===== config.mk =====
export PLATFORM = ihp-sg13g2
export DESIGN_NAME = uram_sdp_stream_reader
export DESIGN_NICKNAME = d
export VERILOG_FILES = /design/src/rtl/uram_sdp_stream_reader.sv
export SDC_FILE = /design/constraint.sdc
export NUM_CORES = 1
export LEC_CHECK = 0
export ABC_AREA = 1
export BUFFER_PORTS_ARGS = -buffer_cell sg13g2_buf_2
export CAP_MARGIN = 20
export CORE_UTILIZATION = 30
export CTS_CLUSTER_DIAMETER = 100
export DETAILED_ROUTE_END_ITERATION = 8
export HOLD_SLACK_MARGIN = 0.1
export SLEW_MARGIN = 20
export SYNTH_ARGS = -nofsm -noshare
export SYNTH_HDL_FRONTEND = slang
export SYNTH_SLANG_ARGS = --single-unit

===== constraint.sdc =====
create_clock -name clk -period 6.5 [get_ports clk]
set_input_delay 0.325 -clock clk [delete_from_list [all_inputs] [get_ports clk]]
set_output_delay 0.325 -clock clk [all_outputs]
set_load 0.03 [all_outputs]

===== src/rtl/uram_sdp_stream_reader.sv =====
// uram_sdp_stream_reader
//   Read-side master for an UltraRAM simple-dual-port block. Accepts
//   (addr,len) burst commands, issues one RAM read per cycle on the read port
//   and converts the fixed NBPIPE+2 cycle read latency into a valid/ready
//   stream. Reads are only issued while the output FIFO is guaranteed to have
//   room for them (FIFO entries + reads in flight < FDEPTH), so no read beat
//   is ever dropped under backpressure.
//
// Ports
//   clk, rst              clock, asynchronous active-high reset
//   cmd_valid/cmd_ready   command handshake
//   cmd_addr              burst start address (wraps modulo 2**AWIDTH)
//   cmd_len               beats to read, 0..2**AWIDTH (0 is a no-op)
//   ram_mem_en            RAM read enable, one pulse per issued read
//   ram_addrb             RAM read address (holds its value between reads)
//   ram_regceb            RAM output register enable, 1 once out of reset
//   ram_doutb             RAM read data
//   m_valid/m_ready       output stream handshake
//   m_data, m_last        stream data and end-of-burst flag
//   busy                  commands, reads or queued beats outstanding
module uram_sdp_stream_reader #(
  parameter int AWIDTH = 12,
  parameter int DWIDTH = 72,
  parameter int NBPIPE = 3,
  parameter int FDEPTH = 8
) (
  input  logic              clk,
  input  logic              rst,
  input  logic              cmd_valid,
  output logic              cmd_ready,
  input  logic [AWIDTH-1:0] cmd_addr,
  input  logic [AWIDTH:0]   cmd_len,
  output logic              ram_mem_en,
  output logic [AWIDTH-1:0] ram_addrb,
  output logic              ram_regceb,
  input  logic [DWIDTH-1:0] ram_doutb,
  output logic              m_valid,
  input  logic              m_ready,
  output logic [DWIDTH-1:0] m_data,
  output logic              m_last,
  output logic              busy
);

  localparam int TDEPTH = NBPIPE + 2;
  localparam int PW     = $clog2(FDEPTH);
  localparam int CW     = PW + 1;
  localparam logic [CW:0]     OCC_LIMIT  = (CW+1)'(FDEPTH);
  localparam logic [CW-1:0]   ARR_FULL   = CW'(FDEPTH);
  localparam logic [AWIDTH:0] REMAIN_ONE = (AWIDTH+1)'(1);

  typedef enum logic {IDLE, RUN} state_t;

  state_t              state_q, state_d;
  logic [AWIDTH-1:0]   cur_addr_q, cur_addr_d;
  logic [AWIDTH:0]     remain_q, remain_d;
  logic                rst_done_q;
  logic [TDEPTH-1:0]   tag_valid_q, tag_last_q;
  logic [CW-1:0]       inflight_q, arr_count_q, fifo_count;
  logic [CW:0]         occ;
  logic [PW-1:0]       wr_ptr_q, rd_ptr_q;
  logic [DWIDTH:0]     arr_q [FDEPTH];
  logic                issue, final_issue, cmd_fire;
  logic                push, push_last, out_load, arr_pop, arr_push, bypass;

  // Occupancy counts the output register as a FIFO entry; all terms are
  // registered so a pop in this cycle does not lend credit to this cycle.
  assign fifo_count = arr_count_q + CW'(m_valid);
  assign occ        = {1'b0, inflight_q} + {1'b0, fifo_count};
  assign push       = tag_valid_q[TDEPTH-1];
  assign push_last  = tag_last_q[TDEPTH-1];
  assign ram_regceb = rst_done_q;
  assign busy       = (state_q != IDLE) || (inflight_q != '0) || (fifo_count != '0);

  // Next-state logic. The command port also opens on the cycle that issues
  // a burst's final read, so consecutive bursts chain with no lost issue slot.
  // A command loaded in that cycle overrides the end-of-burst return to IDLE.
  always_comb begin
    state_d     = state_q;
    cur_addr_d  = cur_addr_q;
    remain_d    = remain_q;
    issue       = (state_q == RUN) && (occ < OCC_LIMIT);
    final_issue = issue && (remain_q == REMAIN_ONE);
    cmd_ready   = rst_done_q && ((state_q == IDLE) || final_issue);
    cmd_fire    = cmd_valid && cmd_ready;
    if (issue) begin
      cur_addr_d = cur_addr_q + AWIDTH'(1);
      remain_d   = remain_q - REMAIN_ONE;
      if (final_issue) begin
        state_d = IDLE;
      end
    end
    if (cmd_fire && (cmd_len != '0)) begin
      state_d    = RUN;
      cur_addr_d = cmd_addr;
      remain_d   = cmd_len;
    end
  end

  // State register, read port and tag pipe. A tag enters the pipe on the
  // same edge as its read is presented to the RAM; when it reaches the end
  // of the pipe, ram_doutb carries that read's data.
  always_ff @(posedge clk or posedge rst) begin
    if (rst) begin
      state_q     <= IDLE;
      cur_addr_q  <= '0;
      remain_q    <= '0;
      rst_done_q  <= 1'b0;
      ram_mem_en  <= 1'b0;
      ram_addrb   <= '0;
      tag_valid_q <= '0;
      tag_last_q  <= '0;
      inflight_q  <= '0;
    end else begin
      state_q     <= state_d;
      cur_addr_q  <= cur_addr_d;
      remain_q    <= remain_d;
      rst_done_q  <= 1'b1;
      ram_mem_en  <= issue;
      if (issue) begin
        ram_addrb <= cur_addr_q;
      end
      tag_valid_q <= {tag_valid_q[TDEPTH-2:0], issue};
      tag_last_q  <= {tag_last_q[TDEPTH-2:0], final_issue};
      if (issue && !push) begin
        inflight_q <= inflight_q + CW'(1);
      end else if (!issue && push) begin
        inflight_q <= inflight_q - CW'(1);
      end
    end
  end

  // Output FIFO: storage array in front of a registered output stage. A push
  // into an empty FIFO goes straight to the output stage when it can load.
  always_comb begin
    out_load = !m_valid || m_ready;
    arr_pop  = out_load && (arr_count_q != '0);
    bypass   = out_load && (arr_count_q == '0) && push;
    arr_push = push && !bypass;
  end

  always_ff @(posedge clk or posedge rst) begin
    if (rst) begin
      arr_count_q <= '0;
      wr_ptr_q    <= '0;
      rd_ptr_q    <= '0;
      m_valid     <= 1'b0;
      m_data      <= '0;
      m_last      <= 1'b0;
    end else begin
      if (arr_push) begin
        wr_ptr_q <= wr_ptr_q + PW'(1);
      end
      if (arr_pop) begin
        rd_ptr_q <= rd_ptr_q + PW'(1);
      end
      if (arr_push && !arr_pop) begin
        arr_count_q <= arr_count_q + CW'(1);
      end else if (!arr_push && arr_pop) begin
        arr_count_q <= arr_count_q - CW'(1);
      end
      if (out_load) begin
        m_valid <= arr_pop || bypass;
        if (arr_pop) begin
          {m_last, m_data} <= arr_q[rd_ptr_q];
        end else if (bypass) begin
          m_data <= ram_doutb;
          m_last <= push_last;
        end
      end
    end
  end

  // Storage needs no reset: the cleared count makes old contents unreachable.
  always_ff @(posedge clk) begin
    if (arr_push) begin
      arr_q[wr_ptr_q] <= {push_last, ram_doutb};
    end
  end

  a_credit : assert property (@(posedge clk) disable iff (rst) occ <= OCC_LIMIT);
  a_no_overflow : assert property (@(posedge clk) disable iff (rst)
                                   !(arr_push && (arr_count_q == ARR_FULL)));

endmodule

# After elaboration in Yosys (flattened, before gate mapping)
# Memory sizes are Yosys's and may differ from the RTL's.
# Index checks and enable logic that the tools add are counted.
[totals]
register_bits = 138
ramBits = 584
in_bits = 101
output_inout_bits = 90
elab_cells = 82
mem_count = 1
[memory_table]
columns = ["name", "words", "width", "read_ports", "rd_ports_with_merged_regs", "wr", "line", "source"]
rows = [
  ["arr_q", 8, 73, 1, 0, 1, "61", "logic [DWIDTH:0] arr_q [FDEPTH];"],
]
[classes]
addsub = 10
n_lt_le_gt_ge = 1
eq_ne = 1
muxes = 17
bitwise_logic = 1
reduce_logical = 36
[op_table]
columns = ["op", "n"]
rows = [
  ["2-to-1 mux 72 bit", 2],
  ["2-to-1 mux 13 bit", 2],
  ["2-to-1 mux 12 bit", 2],
  ["2-to-1 mux 4 bit", 4],
  ["equality test 13 x 1 -> 1 bit (second input constant)", 1],
  ["logical AND 1 bit", 13],
  ["nonzero test 13 bit", 1],
  ["subtractor 13 x 1 -> 13 bit (second input constant)", 1],
  ["adder 12 x 1 -> 12 bit (second input constant)", 1],
  ["nonzero test 4 bit", 3],
  ["nonzero test 2 bit", 5],
  ["adder 4 x 1 -> 4 bit (second input constant)", 2],
  ["subtractor 4 x 1 -> 4 bit (second input constant)", 2],
  ["2-to-1 mux 1 bit", 7],
  ["adder 3 x 1 -> 3 bit (second input constant)", 2],
  ["logical NOT 1 bit", 6],
  ["adder 4 x 4 -> 5 bit", 1],
  ["logical OR 1 bit", 5],
  ["less-than comparator 5 x 4 -> 1 bit (second input constant)", 1],
  ["adder 4 x 1 -> 4 bit", 1],
  ["logical NOT 4 bit", 1],
  ["AND reduction 2 bit", 2],
  ["inverter 1 bit", 1],
]

# Logic depth before layout (Yosys ltp)
# Gate-level depths: netlist (run 1).
[logic_depth]
ltp_word = 11
depth_mapped = 15
depth_no_buf = 13

# Least setup slack after synthesis (run 1)
# Ideal clock, no wire load.
[synth_timing]
path_type = "register -> register"
from = "reg m_valid"
to = "reg cur_addr_q[8]"
setup_time_ps = 116
arrival_ps = 1322
t_required_ps = 6384
slack_ps = 5062
stages_incl_launch_ff = 15
path_buffers = 3
synth_period_minus_slack_ps = 1438
cell_sequence = "dfrbpq_1 > buf_8 > nand4_1 > nand2_1 > nand2_2 > nor2b_2 > nand3_1 > nand2_2 > nand2_2 > nor2b_2 > buf_8 > nor2_2 > buf_8 > nand2_1 > nand2_1"
[synth_via]
elab_chain_len = 10
word_cells_on_any_way = 11
cone_classes = "add/sub (2); order compare (1); mux (1); reduce/logical (7)"
[synth_rtl]
columns = ["element", "line", "source"]
rows = [
  ["start, declared", "37", "output logic m_valid,"],
  ["start signal, assigned", "162", "m_valid <= arr_pop || bypass;"],
  ["adder 4 x 1 -> 4 bit (*)", "67", "assign fifo_count = arr_count_q + CW'(m_valid);"],
  ["adder 4 x 4 -> 5 bit (*)", "68", "assign occ = {1'b0, inflight_q} + {1'b0, fifo_count};"],
  ["less-than comparator 5 x 4 -> 1 bit (*)", "81", "issue = (state_q == RUN) && (occ < OCC_LIMIT);"],
  ["logical AND 1 bit (*)", "81", ""],
  ["logical AND 1 bit", "82", "final_issue = issue && (remain_q == REMAIN_ONE);"],
  ["logical OR 1 bit", "83", "cmd_ready = rst_done_q && ((state_q == IDLE) || final_issue);"],
  ["logical AND 1 bit", "83", ""],
  ["logical AND 1 bit", "84", "cmd_fire = cmd_valid && cmd_ready;"],
  ["logical AND 1 bit", "92", "if (cmd_fire && (cmd_len != '0)) begin"],
  ["2-to-1 mux 12 bit or nonzero test 2 bit (tied branches)", "n/a", ""],
  ["end signal, assigned", "115", "cur_addr_q <= cur_addr_d;"],
  ["end, declared", "54", "logic [AWIDTH-1:0] cur_addr_q, cur_addr_d;"],
]
# Mark *: on every way between the ends. The rest lies on a longest branch, timed or not.
# A chain may end at the register's enable or synchronous reset.

# Final worst setup path (run 1)
[layout_timing]
from = "reg arr_count_q[1]"
to = "mem arr_q[5][8] (netlist bit)"
[layout_via]
elab_chain_len = 7
[layout_rtl]
columns = ["element", "line", "source"]
rows = [
  ["start, declared", "58", "logic [CW-1:0] inflight_q, arr_count_q, fifo_count;"],
  ["start signal, assigned", "157", "arr_count_q <= arr_count_q + CW'(1);"],
  ["start signal, assigned", "159", "arr_count_q <= arr_count_q - CW'(1);"],
  ["logical NOT 4 bit", "137", "bypass = out_load && (arr_count_q == '0) && push;"],
  ["logical AND 1 bit (2 in a row)", "137", ""],
  ["logical NOT 1 bit", "138", "arr_push = push && !bypass;"],
  ["logical AND 1 bit", "138", ""],
  ["2-to-1 mux 1 bit", "175", "if (arr_push) begin"],
  ["2-to-1 mux 1 bit (implied by the code)", "176", "arr_q[wr_ptr_q] <= {push_last, ram_doutb};"],
  ["end, declared", "61", ""],
]
# Every way passes these cells.

==> results of run 1 <==
## metal layers
metal | vias up | GRT usage [%]
Metal5 | - | 0
Metal4 | 0 | 0.0456
Metal3 | 392 | 12.0
Metal2 | 12600 | 16.3
Metal1 | 14400 | -
## cell usage after synthesis, types with 9 or more instances
cell type  count
a21oi_1      107
a22oi_1      137
buf_1        135
buf_2         96
buf_4         47
buf_8          9
dfrbpq_1     721
inv_1        199
nand2_1      766
nand2_2       20
nand2b_1     291
nand3_1      388
nand4_1        9
nor2_1        33
nor2_2         9
o21ai_1      677
xnor2_1       20
## power breakdown
group	internal, mW	switching [mW]
logic	1.68	2.80
registers	8.67	0.658
clock network	2.57	1.35
total	12.9	4.81
## layout make-up
type	instances	area, sq um	share of cell area [%]
flip-flops and latches	721	35300	48.7
multi-input cells	2491	21700	30.0
clock buffers	116	5220	7.20
repair buffers	603	4870	6.71
tie cells	585	4250	5.86
inverters	201	1100	1.52
clock inverters	3	16.3	0.0225
## stage by stage
| stage | setup slack [ns] | instances |
|---|---|---|
| floorplan | 3.63 | 4285 |
| global placement | 4.04 | 4585 |
| detailed placement | 3.92 | 4585 |
| CTS | 4.07 | 4719 |
| global route | 3.75 | 4720 |
| finish | 4.02 | 4720 |
## how the worst max path moves through the flow
stage | from | endpoint | slack [ns]
6_report | arr_count_q[1]$_DFFE_PP0P_ | arr_q[5][8]$_DFFE_PP_ | 4.02
2_1_floorplan | rst | arr_count_q[0]$_DFFE_PP0P_ | 3.63
3_5_place_dp | m_ready | arr_q[0][10]$_DFFE_PP_ | 3.92
3_3_place_gp | m_ready | arr_q[5][12]$_DFFE_PP_ | 4.04
4_1_cts | m_valid$_DFFE_PP0P_ | arr_q[0][10]$_DFFE_PP_ | 4.07
5_1_grt | arr_count_q[1]$_DFFE_PP0P_ | arr_q[5][8]$_DFFE_PP_ | 3.75
## state kept, by name, indices dropped and copies added (netlist names), 3 cells and up
register,count
arr_count_q,4
wr_ptr_q,3
rd_ptr_q,3
cur_addr_q,12
m_data,72
ram_addrb,12
arr_q,584
tag_last_q,5
inflight_q,4
tag_valid_q,5
remain_q,13
## logic make-up (layout without fill, tap and decap cells)
family	count (synthesis)	in the layout	synth area share, %
flip-flops	721	721	58.0
other	1	585	0.0119
AO/OA/AOI/OAI	927	927	14.3
XOR/XNOR	21	21	0.501
multiplexers	6	6	0.179
buffers and inverters	488	923	6.32
AND/OR/NAND/NOR	1537	1537	20.7
## critical path, stage by stage (launching register included)
cell	delay (ns)
dfrbpq_1	0.25
nor3_1	0.15
inv_1	0.07
nor2_1	0.09
nand2_1	0.08
nand2_2	0.08
nor2_1	0.06
nand3_1	0.11
buf_1	0.20
buf_1	0.23
buf_1	0.18
buf_1	0.18
buf_1	0.16
buf_1	0.18
buf_1	0.19
nand2_1	0.08
o21ai_1	0.05
==> metrics.txt, run 1 <==
status=finished with violations; failing checks=fanout limit; fin util=a little over a third; drc violations=0; Seq cells post-synth=721; CP Class=reg2reg; top cell type by total area after synthesis=dfrbpq_1; commonest non-fill, non-tap cells in the layout=766 x nand2_1, 721 x dfrbpq_1, 677 x o21ai_1; PortBufs=190; vias in the first global route=approximately 28000; yosys warns=1; CTS tree=built; post-cts sizing count=0; tap cells=0; Final Cell Area=72500 sq um; first-pass GRT wire length=between 150 and 200 mm; Core Box Area=approximately 200000 sq um; # Max-Cap Violations=0; Final Hold Fails=0; TritonRoute pass-1 iters=5; RSZ-0062 raised after global routing=false; Reg2Reg Launch Point=arr_count_q[1]$_DFFE_PP0P_; worst hold start=cmd_len[4]; WL Metal4=2.50 mm; mapped cell area=approximately 61000 sq um; Required @ worst endpoint=between 6 and 7 ns; Power Dens Cells=between 200 and 250 nW/um^2; placed inst area=~67000 sq um; RePlAce Congestion=between 0.5 and 0.6; TritonCTS buffer count=approximately 110; Startpoint Class=register; Hold Path End=remain_q[4]$_DFFE_PP0P_; clk_skew=roughly 0.014 ns; FF-to-FF path depth=16; Die Span Y=roughly 490 um; clk root buf=buf_16; Area Growth Syn to Fin=19.0%; Vias=27400; initial core utilization=30.3%; sequential fraction of the synthesis area=approximately three fifths; row count=between 100 and 150; nets=4813; post-route ant nets=0; crit share post-route=roughly two fifths; Metal3 wire len=approximately 60 mm; Max VDD drop=8370 uV; crit path capture type=register; hold path depth=3; Mapped Cells=about 3700; area share of the largest cell type after synthesis=58.0%; top sig layer=Metal4; total power=17.7 mW; H-tree levels=4; Most used DFF post-synth=dfrbpq_1; max-fanout violation count=1; CP arrival=around 2.7 ns; Fin Hold WS=around 0.19 ns; Slew Limit Fails=0; worst rel slew slack=about 83%; Total GRT Usage=approximately 7.0%; DIE WIDTH=a little under 500 um; die area=roughly 240000 sq um; initial antenna violation count=1; Yosys cell types=32; Final HPWL DP=between 90 and 100 mm; Min-Delay Path Class=in2reg; Peak Freq=403 MHz; r2r endpoint=arr_q[5][8]$_DFFE_PP_; CTS Sinks=between 700 and 800; CTS Buffer Depth=3; leakage=about 8400 nW; Avg Inst Size Synth=between 15 and 20 sq um; Min Clock Period, post-route=~2.5 ns; Post-CTS Hold Fix Bufs=15; DR iter-0 viols=around 1200; n_diodes=0; DRT Metal2 WL=around 67 mm; Synth area leaders=dfrbpq_1 58%, o21ai_1 10%, nand2_1 9.1%; R2R Setup Slk=approximately 4 ns; setup_tns=0 ns; CP Max Fanout=8; Setup Fix Bufs, Post-CTS=0; routed wire length per instance=around 28 um; I/O pins=between 150 and 200; Total Wirelength=~130 mm; largest net degree at the start of global routing=17; Clock transition at path regs=roughly 0.030 ns; vias per inst=around 5.8; commonest non-fill, non-tap cell in the layout=nand2_1; layout cell share with drive strength beyond 1=about 7.3%; Final setup violation count=0; fillers=12800; Worst Tran Pin Value=between 0.4 and 0.5 ns; grt ovf=0; clock insertion delay at the later pin of the skew report=approximately 0.36 ns
(Power assumes the default switching activity.)
==> run 2, diff against run 1 <==
--- a/config.mk
+++ b/config.mk
@@ -5,7 +5,7 @@
 export SDC_FILE = /design/constraint.sdc
 export NUM_CORES = 1
 export LEC_CHECK = 0
-export ABC_AREA = 1
+export ABC_AREA = 0
 export BUFFER_PORTS_ARGS = -buffer_cell sg13g2_buf_2
 export CAP_MARGIN = 20
 export CORE_UTILIZATION = 30
==> constraint.sdc (replaced) <==
create_clock -name clk -period 2.2 [get_ports clk]
set_input_delay 0.11 -clock clk [delete_from_list [all_inputs] [get_ports clk]]
set_output_delay 0.11 -clock clk [all_outputs]
set_load 0.03 [all_outputs]
==> run 2 against run 1 <==
  * The flow still finishes with violations (fanout limit)
  * Core utilization is 0.81 points higher
  * Global-route usage fell by 0.99 points
  * Critical path depth decreased by 8
  * Count of clock-buffer cells in the layout up 2
  * Non-clock buffer count up 44
  * Largest cell class unchanged
  * Largest power group unchanged
==> metrics.txt, run 2 <==
I/O pins=approximately 190; Power Dens Cells=~730 nW/um^2; Seq cells post-synth=between 700 and 800; RSZ-0062 raised after global routing=false; top cell type by total area after synthesis=dfrbpq_1; Setup Fix Bufs, Post-CTS=0; PortBufs=190; vias per inst=roughly 5.7; commonest non-fill, non-tap cell in the layout=dfrbpq_1; Startpoint Class=register; count leader, synth=dfrbpq_1; switching power=roughly 12 mW; Metal3 GRT Util=10.5%; setup_tns=0 ns; part of the power in combinational logic=between 20% and 30%; simple logic cell fraction of the synthesized area=5.55%; Min-Delay Path Class=in2reg; Total GRT Usage=6.01%; largest net degree at the start of global routing=17; Metal4 usage=0%; Clock transition at path regs=approximately 0.03 ns; Avg Inst Size Synth=25.6 sq um; Mapped Cells=about 2400; largest family of logic cells by synthesized area=multiplexers; yosys warns=1; Clk pwr share=a little over a fifth; mux cell area share after synthesis=between 20 and 30%; Sw Share=22.0%; area share of the largest cell type after synthesis=around three fifths; sequential fraction of the synthesis area=roughly three fifths; Slew Limit Fails=0; RePlAce Congestion=0.493; Worst Tran Pin Value=approximately 0.59 ns; status=finished with violations; commonest non-fill, non-tap cells in the layout=721 x dfrbpq_1, 596 x mux2_1, 585 x tiehi; setup slack after layout=between 0.3 and 0.4 ns; fin util=between 30% and 40%; DIE WIDTH=between 400 and 500 um; TritonRoute pass-1 iters=4; CP Max Fanout=8; Peak Freq=between 500 and 600 MHz; Max VDD drop=about 31000 uV; Core Box Area=between 150000 and 200000 sq um; crit share post-route=roughly 86%; most used routing layer=Metal2; mapped cell area=60400 sq um; post-route ant nets=0; Yosys cell types=37; CTS Sinks=approximately 720; n_diodes=0; grt Metal2 use=13.8%; TritonCTS buffer count=110; Die Span Y=~480 um; Total Wirelength=109 mm; Required @ worst endpoint=2.09 ns; first-pass GRT wire length=~170 mm; total power=about 54 mW; initial core utilization=30.2%; CTS Buffer Depth=3; max-fanout violation count=1; grt ovf=0; Most used DFF post-synth=dfrbpq_1; Post-Place Setup Slack=0.338 ns; clk_skew=roughly 0.013 ns; leakage=roughly 8400 nW; clk root buf=buf_16; Biggest register=arr_q; row count=approximately 120; xor and xnor area share after synthesis=less than 1%; clock insertion delay at the later pin of the skew report=around 0.35 ns; layout cell share with drive strength beyond 1=13.1%; initial antenna violation count=0; CTS tree=built; DR iter-0 viols=between 600 and 700; Final Hold Fails=0; tap cells=0; Synth area leaders=dfrbpq_1 58%, mux2_1 18%, mux4_1 9.2%; max reg flops=584; CP arrival=1.77 ns; crit path capture type=primary output; Vias=between 15000 and 20000; Compound-Gate Fraction of Synth Area=~2.6%; Final setup violation count=0; Final HPWL DP=around 83 mm; # Max-Cap Violations=0; die area=234000 sq um; H-tree levels=4; Largest regs=arr_q x584, m_data x72, remain_q x13; Internal Power=around 42 mW; share of power burned in registers=between 50 and 60%; CP Class=reg2out; fillers=about 12000; vias in the first global route=22300; Post-synth top cells=721 x dfrbpq_1, 596 x mux2_1, 166 x nand2_1; routed wire length per instance=between 30 and 40 um; nets=around 3500; drc violations=0; Area Growth Syn to Fin=22.2%; worst rel slew slack=between 70% and 80%; Min Clock Period, post-route=1.88 ns; failing checks=fanout limit
-- run 2: cell types whose count changed in the layout (fill, tap and decap cells not counted), moves of 154 or more --
cell / previous run / this run
o21ai_1: 677 / 154
nand3_1: 388 / 91
nand2b_1: 291 / 76
inv_1: 202 / 11
buf_1: 397 / 243
mux2_1: 6 / 596
nand2_1: 766 / 166
-- run 2: power groups by stage --
stage / registers (mW) / logic (mW) / clock network [mW]
global route: 28.7 / 15.3 / 12.3
global placement: 28.2 / 13.9 / 0
detailed placement: 28.3 / 14.1 / 0
CTS: 28.2 / 14.3 / 11.8
finish: 28.1 / 14.1 / 11.7
floorplan: 28.1 / 10.6 / 0
-- run 2: per-layer routing --
layer   share of wire [%]  wire length [um]
Metal2                 52             56700
Metal5                  0                 0
Metal3                 48             52300
Metal4               0.38               418
-- run 2: repair_timing --
item,CTS,global route
gates resized for setup,0,0
hold endpoints to repair,573,0
hold buffers,99,0
-- run 2: kinds of logic (layout without fill, tap and decap cells) --
family / count (synthesis) / in the layout
XOR/XNOR: 37 / 37
other: 1 / 585
buffers and inverters: 271 / 777
AND/OR/NAND/NOR: 396 / 396
AO/OA/AOI/OAI: 171 / 171
flip-flops: 721 / 721
multiplexers: 766 / 766
-- run 2: worst paths after layout --
check,from,end,slack (ns),cells past startpoint
setup / recovery,arr_count_q[2]$_DFFE_PP0P_,cmd_ready,0.32,8
hold / removal,ram_doutb[0],arr_q[2][0]$_DFFE_PP_,0.19,3
setup reg to reg,arr_count_q[0]$_DFFE_PP0P_,arr_q[2][67]$_DFFE_PP_,0.37,8
hold reg to reg,tag_valid_q[2]$_DFF_PP0_,tag_valid_q[3]$_DFF_PP0_,0.19,0
max in group asynchronous,rst,cur_addr_q[7]$_DFFE_PP0P_,1.00,6
min in group asynchronous,rst,tag_last_q[3]$_DFF_PP0_,0.47,3
-- run 2: through the flow --
| step | hold WS (ns) | std cells | area, sq um |
|---|---|---|---|
| 3_3_place_gp | 0.185 | 3235 | 66900 |
| 3_5_place_dp | 0.184 | 3235 | 66900 |
| 5_1_grt | 0.153 | 3453 | 73800 |
| 4_1_cts | 0.110 | 3453 | 73800 |
| 2_1_floorplan | 0.184 | 2947 | 64600 |
| 6_report | 0.187 | 3453 | 73800 |
-- run 2: critical path, stage by stage (launching register included) --
cell and delay [ns]:
dfrbpq_1 0.20, buf_1 0.17, and3_1 0.18, a21oi_1 0.09, o21ai_1 0.16, nand4_1 0.27
nand2_1 0.12, and2_1 0.11, buf_2 0.12
-- run 2: cell type report --
cell class              count  area (sq um)  area share (%)
clock buffers             118          5310            7.19
multi-input cells        1370         22300            30.3
flip-flops and latches    721         35300            47.9
clock inverters             1          5.44         0.00738
repair buffers            647          6520            8.83
inverters                  11          61.7          0.0836
tie cells                 585          4250            5.75
==> run 3, diff against run 2 <==
--- a/config.mk
+++ b/config.mk
@@ -5,14 +5,13 @@
 export SDC_FILE = /design/constraint.sdc
 export NUM_CORES = 1
 export LEC_CHECK = 0
-export ABC_AREA = 0
+export ABC_AREA = 1
 export BUFFER_PORTS_ARGS = -buffer_cell sg13g2_buf_2
 export CAP_MARGIN = 20
 export CORE_UTILIZATION = 30
 export CTS_CLUSTER_DIAMETER = 100
 export DETAILED_ROUTE_END_ITERATION = 8
 export HOLD_SLACK_MARGIN = 0.1
-export SLEW_MARGIN = 20
 export SYNTH_ARGS = -nofsm -noshare
 export SYNTH_HDL_FRONTEND = slang
 export SYNTH_SLANG_ARGS = --single-unit
==> constraint.sdc (replaced) <==
create_clock -name clk -period 1.8 [get_ports clk]
set_input_delay 0.09 -clock clk [delete_from_list [all_inputs] [get_ports clk]]
set_output_delay 0.09 -clock clk [all_outputs]
set_load 0.03 [all_outputs]
==> run 3 against run 2 <==
  * The run still ends with fanout limit unresolved
  * Critical path type is now reg2reg
  * Largest power group unchanged
  * Non-clock buffer count is 129 higher
  * Highest routed layer is now Metal5
  * Combinational power is 22% higher
  * Cell area is 2.1% higher
  * Via count is 41% higher
==> metrics.txt, run 3 (synthesized netlist as in run 1, its figures left out) <==
CTS Buffer Depth=3; FF-to-FF path depth=10; Max VDD drop=roughly 15000 uV; failing checks=fanout limit; leakage=8270 nW; vias in the first global route=between 20000 and 30000; routed wire length per instance=between 20 and 30 um; fillers=12600; row count=approximately 120; Final setup violation count=0; TritonCTS buffer count=between 100 and 150; DR iter-0 viols=approximately 1300; commonest non-fill, non-tap cells in the layout=765 x nand2_1, 721 x dfrbpq_1, 677 x o21ai_1; Total GRT Usage=under 10%; max-fanout violation count=1; Slew Limit Fails=0; Min-Delay Path Class=reg2reg; initial core utilization=a little under a third; Final Hold Fails=0; # Max-Cap Violations=0; layout cell share with drive strength beyond 1=under 10%; Clock transition at path regs=about 0.03 ns; CTS tree=built; Startpoint Class=register; CTS Sinks=around 720; first-pass GRT wire length=203 mm; CP Class=reg2reg; clk root buf=buf_16; worst hold start=tag_valid_q[1]$_DFF_PP0_; setup_tns=0 ns; die area=236000 sq um; Metal3 wire len=about 62 mm; DIE WIDTH=approximately 500 um; DP Cell Count=around 4700; DRT Metal2 WL=about 70 mm; Hold Path End=tag_valid_q[2]$_DFF_PP0_; largest net degree at the start of global routing=17; crit path capture type=register; worst rel slew slack=between 80 and 90%; Power Dens Cells=between 800 and 900 nW/um^2; post-route ant nets=0; Total Wirelength=approximately 130 mm; Non-Filler Instances=4892; clk_skew=~0.0090 ns; vias per inst=around 5.7; Largest regs=arr_q x584, m_data x72, remain_q x13; Die Span Y=roughly 490 um; CP Max Fanout=8; grt ovf=0; status=finished with violations; Vias=27900; RePlAce Congestion=a little over 0.5; r2r endpoint=m_data[28]$_DFFE_PP0P_; Final HPWL DP=101 mm; Area Growth Syn to Fin=23.7%; WL Metal4=2.57 mm; R2R Setup Slk=roughly 0.12 ns; n_diodes=0; hold path depth=0; Min Clock Period, post-route=roughly 1.7 ns; initial antenna violation count=0; fin util=between 30% and 40%; tap cells=0; PortBufs=190; clock insertion delay at the later pin of the skew report=around 0.36 ns; Reg2Reg Launch Point=arr_count_q[0]$_DFFE_PP0P_; Core Box Area=roughly 200000 sq um; Required @ worst endpoint=2.03 ns; crit share post-route=around 93%; H-tree levels=4; I/O pins=191; nets=around 5000; max reg flops=between 500 and 600; commonest non-fill, non-tap cell in the layout=nand2_1; drc violations=0; Worst Tran Pin Value=about 0.31 ns; Peak Freq=594 MHz; CP arrival=1.91 ns; Biggest register=arr_q; TritonRoute pass-1 iters=5
-- run 3: cell count changes in the layout (fill, tap and decap cells not counted), sizes merged, moves of 22 or more --
cell / delta
o21ai: +523
nand2b: +214
buf: +126
nor2: +22
inv: +191
nand2: +620
a21oi: +102
a22oi: +132
mux2: -614
mux4: -146
nand3: +297
-- run 3: worst max path at each step --
stage	startpoint	end	slack, ns	cells after the start
floorplan	rst	arr_count_q[0]$_DFFE_PP0P_	0.31	1
global placement	rd_ptr_q[1]$_DFFE_PP0P_	m_data[67]$_DFFE_PP0P_	0.03	9
detailed placement	rd_ptr_q[1]$_DFFE_PP0P_	m_data[67]$_DFFE_PP0P_	0.08	9
CTS	arr_count_q[1]$_DFFE_PP0P_	cmd_ready	0.06	10
global route	arr_count_q[0]$_DFFE_PP0P_	m_data[28]$_DFFE_PP0P_	-0.008	10
finish	arr_count_q[0]$_DFFE_PP0P_	m_data[28]$_DFFE_PP0P_	0.12	10
-- run 3: per-stage QoR --
step	worst slack [ns]	hold WS, ns	area [sq um]	power, mW
2_1_floorplan	0.306	0.184	65100	44.7
3_3_place_gp	0.0327	0.184	68400	50.3
3_5_place_dp	0.0830	0.184	68400	50.7
4_1_cts	0.0554	0.182	75300	65.1
5_1_grt	-0.00800	0.183	75300	68.3
6_report	0.117	0.190	75300	64.9
-- run 3: timing repair --
| action | CTS | global route |
|---|---|---|
| gates resized for setup | 0 | 9 |
| hold buffers | 100 | 0 |
| endpoints found under the setup margin | 0 | 35 |
| setup buffers | 0 | 5 |
| endpoints found under the hold margin | 672 | 0 |
-- run 3: layout make-up --
class | count | area (sq um) | share of cell area, %
flip-flops and latches | 721 | 35300 | 46.9
multi-input cells | 2491 | 21700 | 28.8
repair buffers | 776 | 7690 | 10.2
clock buffers | 116 | 5240 | 6.96
tie cells | 585 | 4250 | 5.64
inverters | 201 | 1100 | 1.46
clock inverters | 2 | 10.9 | 0.0145
-- run 3: where the power goes --
group	total (mW)	switching, mW	internal [mW]
Clock	14.2	4.85	9.31
Sequential	33.6	2.27	31.3
Combinational	17.2	10.4	6.75
-- run 3: worst max-delay path, cell delays in order, from the launching register on --
cell and delay (ns):
dfrbpq_1 0.18, nor3_1 0.15, inv_1 0.07, nor2_1 0.09
nor2_1 0.08, inv_2 0.04, buf_2 0.13, buf_1 0.29
buf_1 0.32, o21ai_1 0.12, a22oi_1 0.09
-- run 3: per-layer routing --
layer | GRT usage (%) | share of wire [%] | vias to the layer above
Metal1 | - | - | 14800
Metal4 | 0.107 | 1.9 | 2
Metal2 | 16.9 | 52 | 12800
Metal5 | 0 | 0.027 | -
Metal3 | 12.3 | 46 | 390
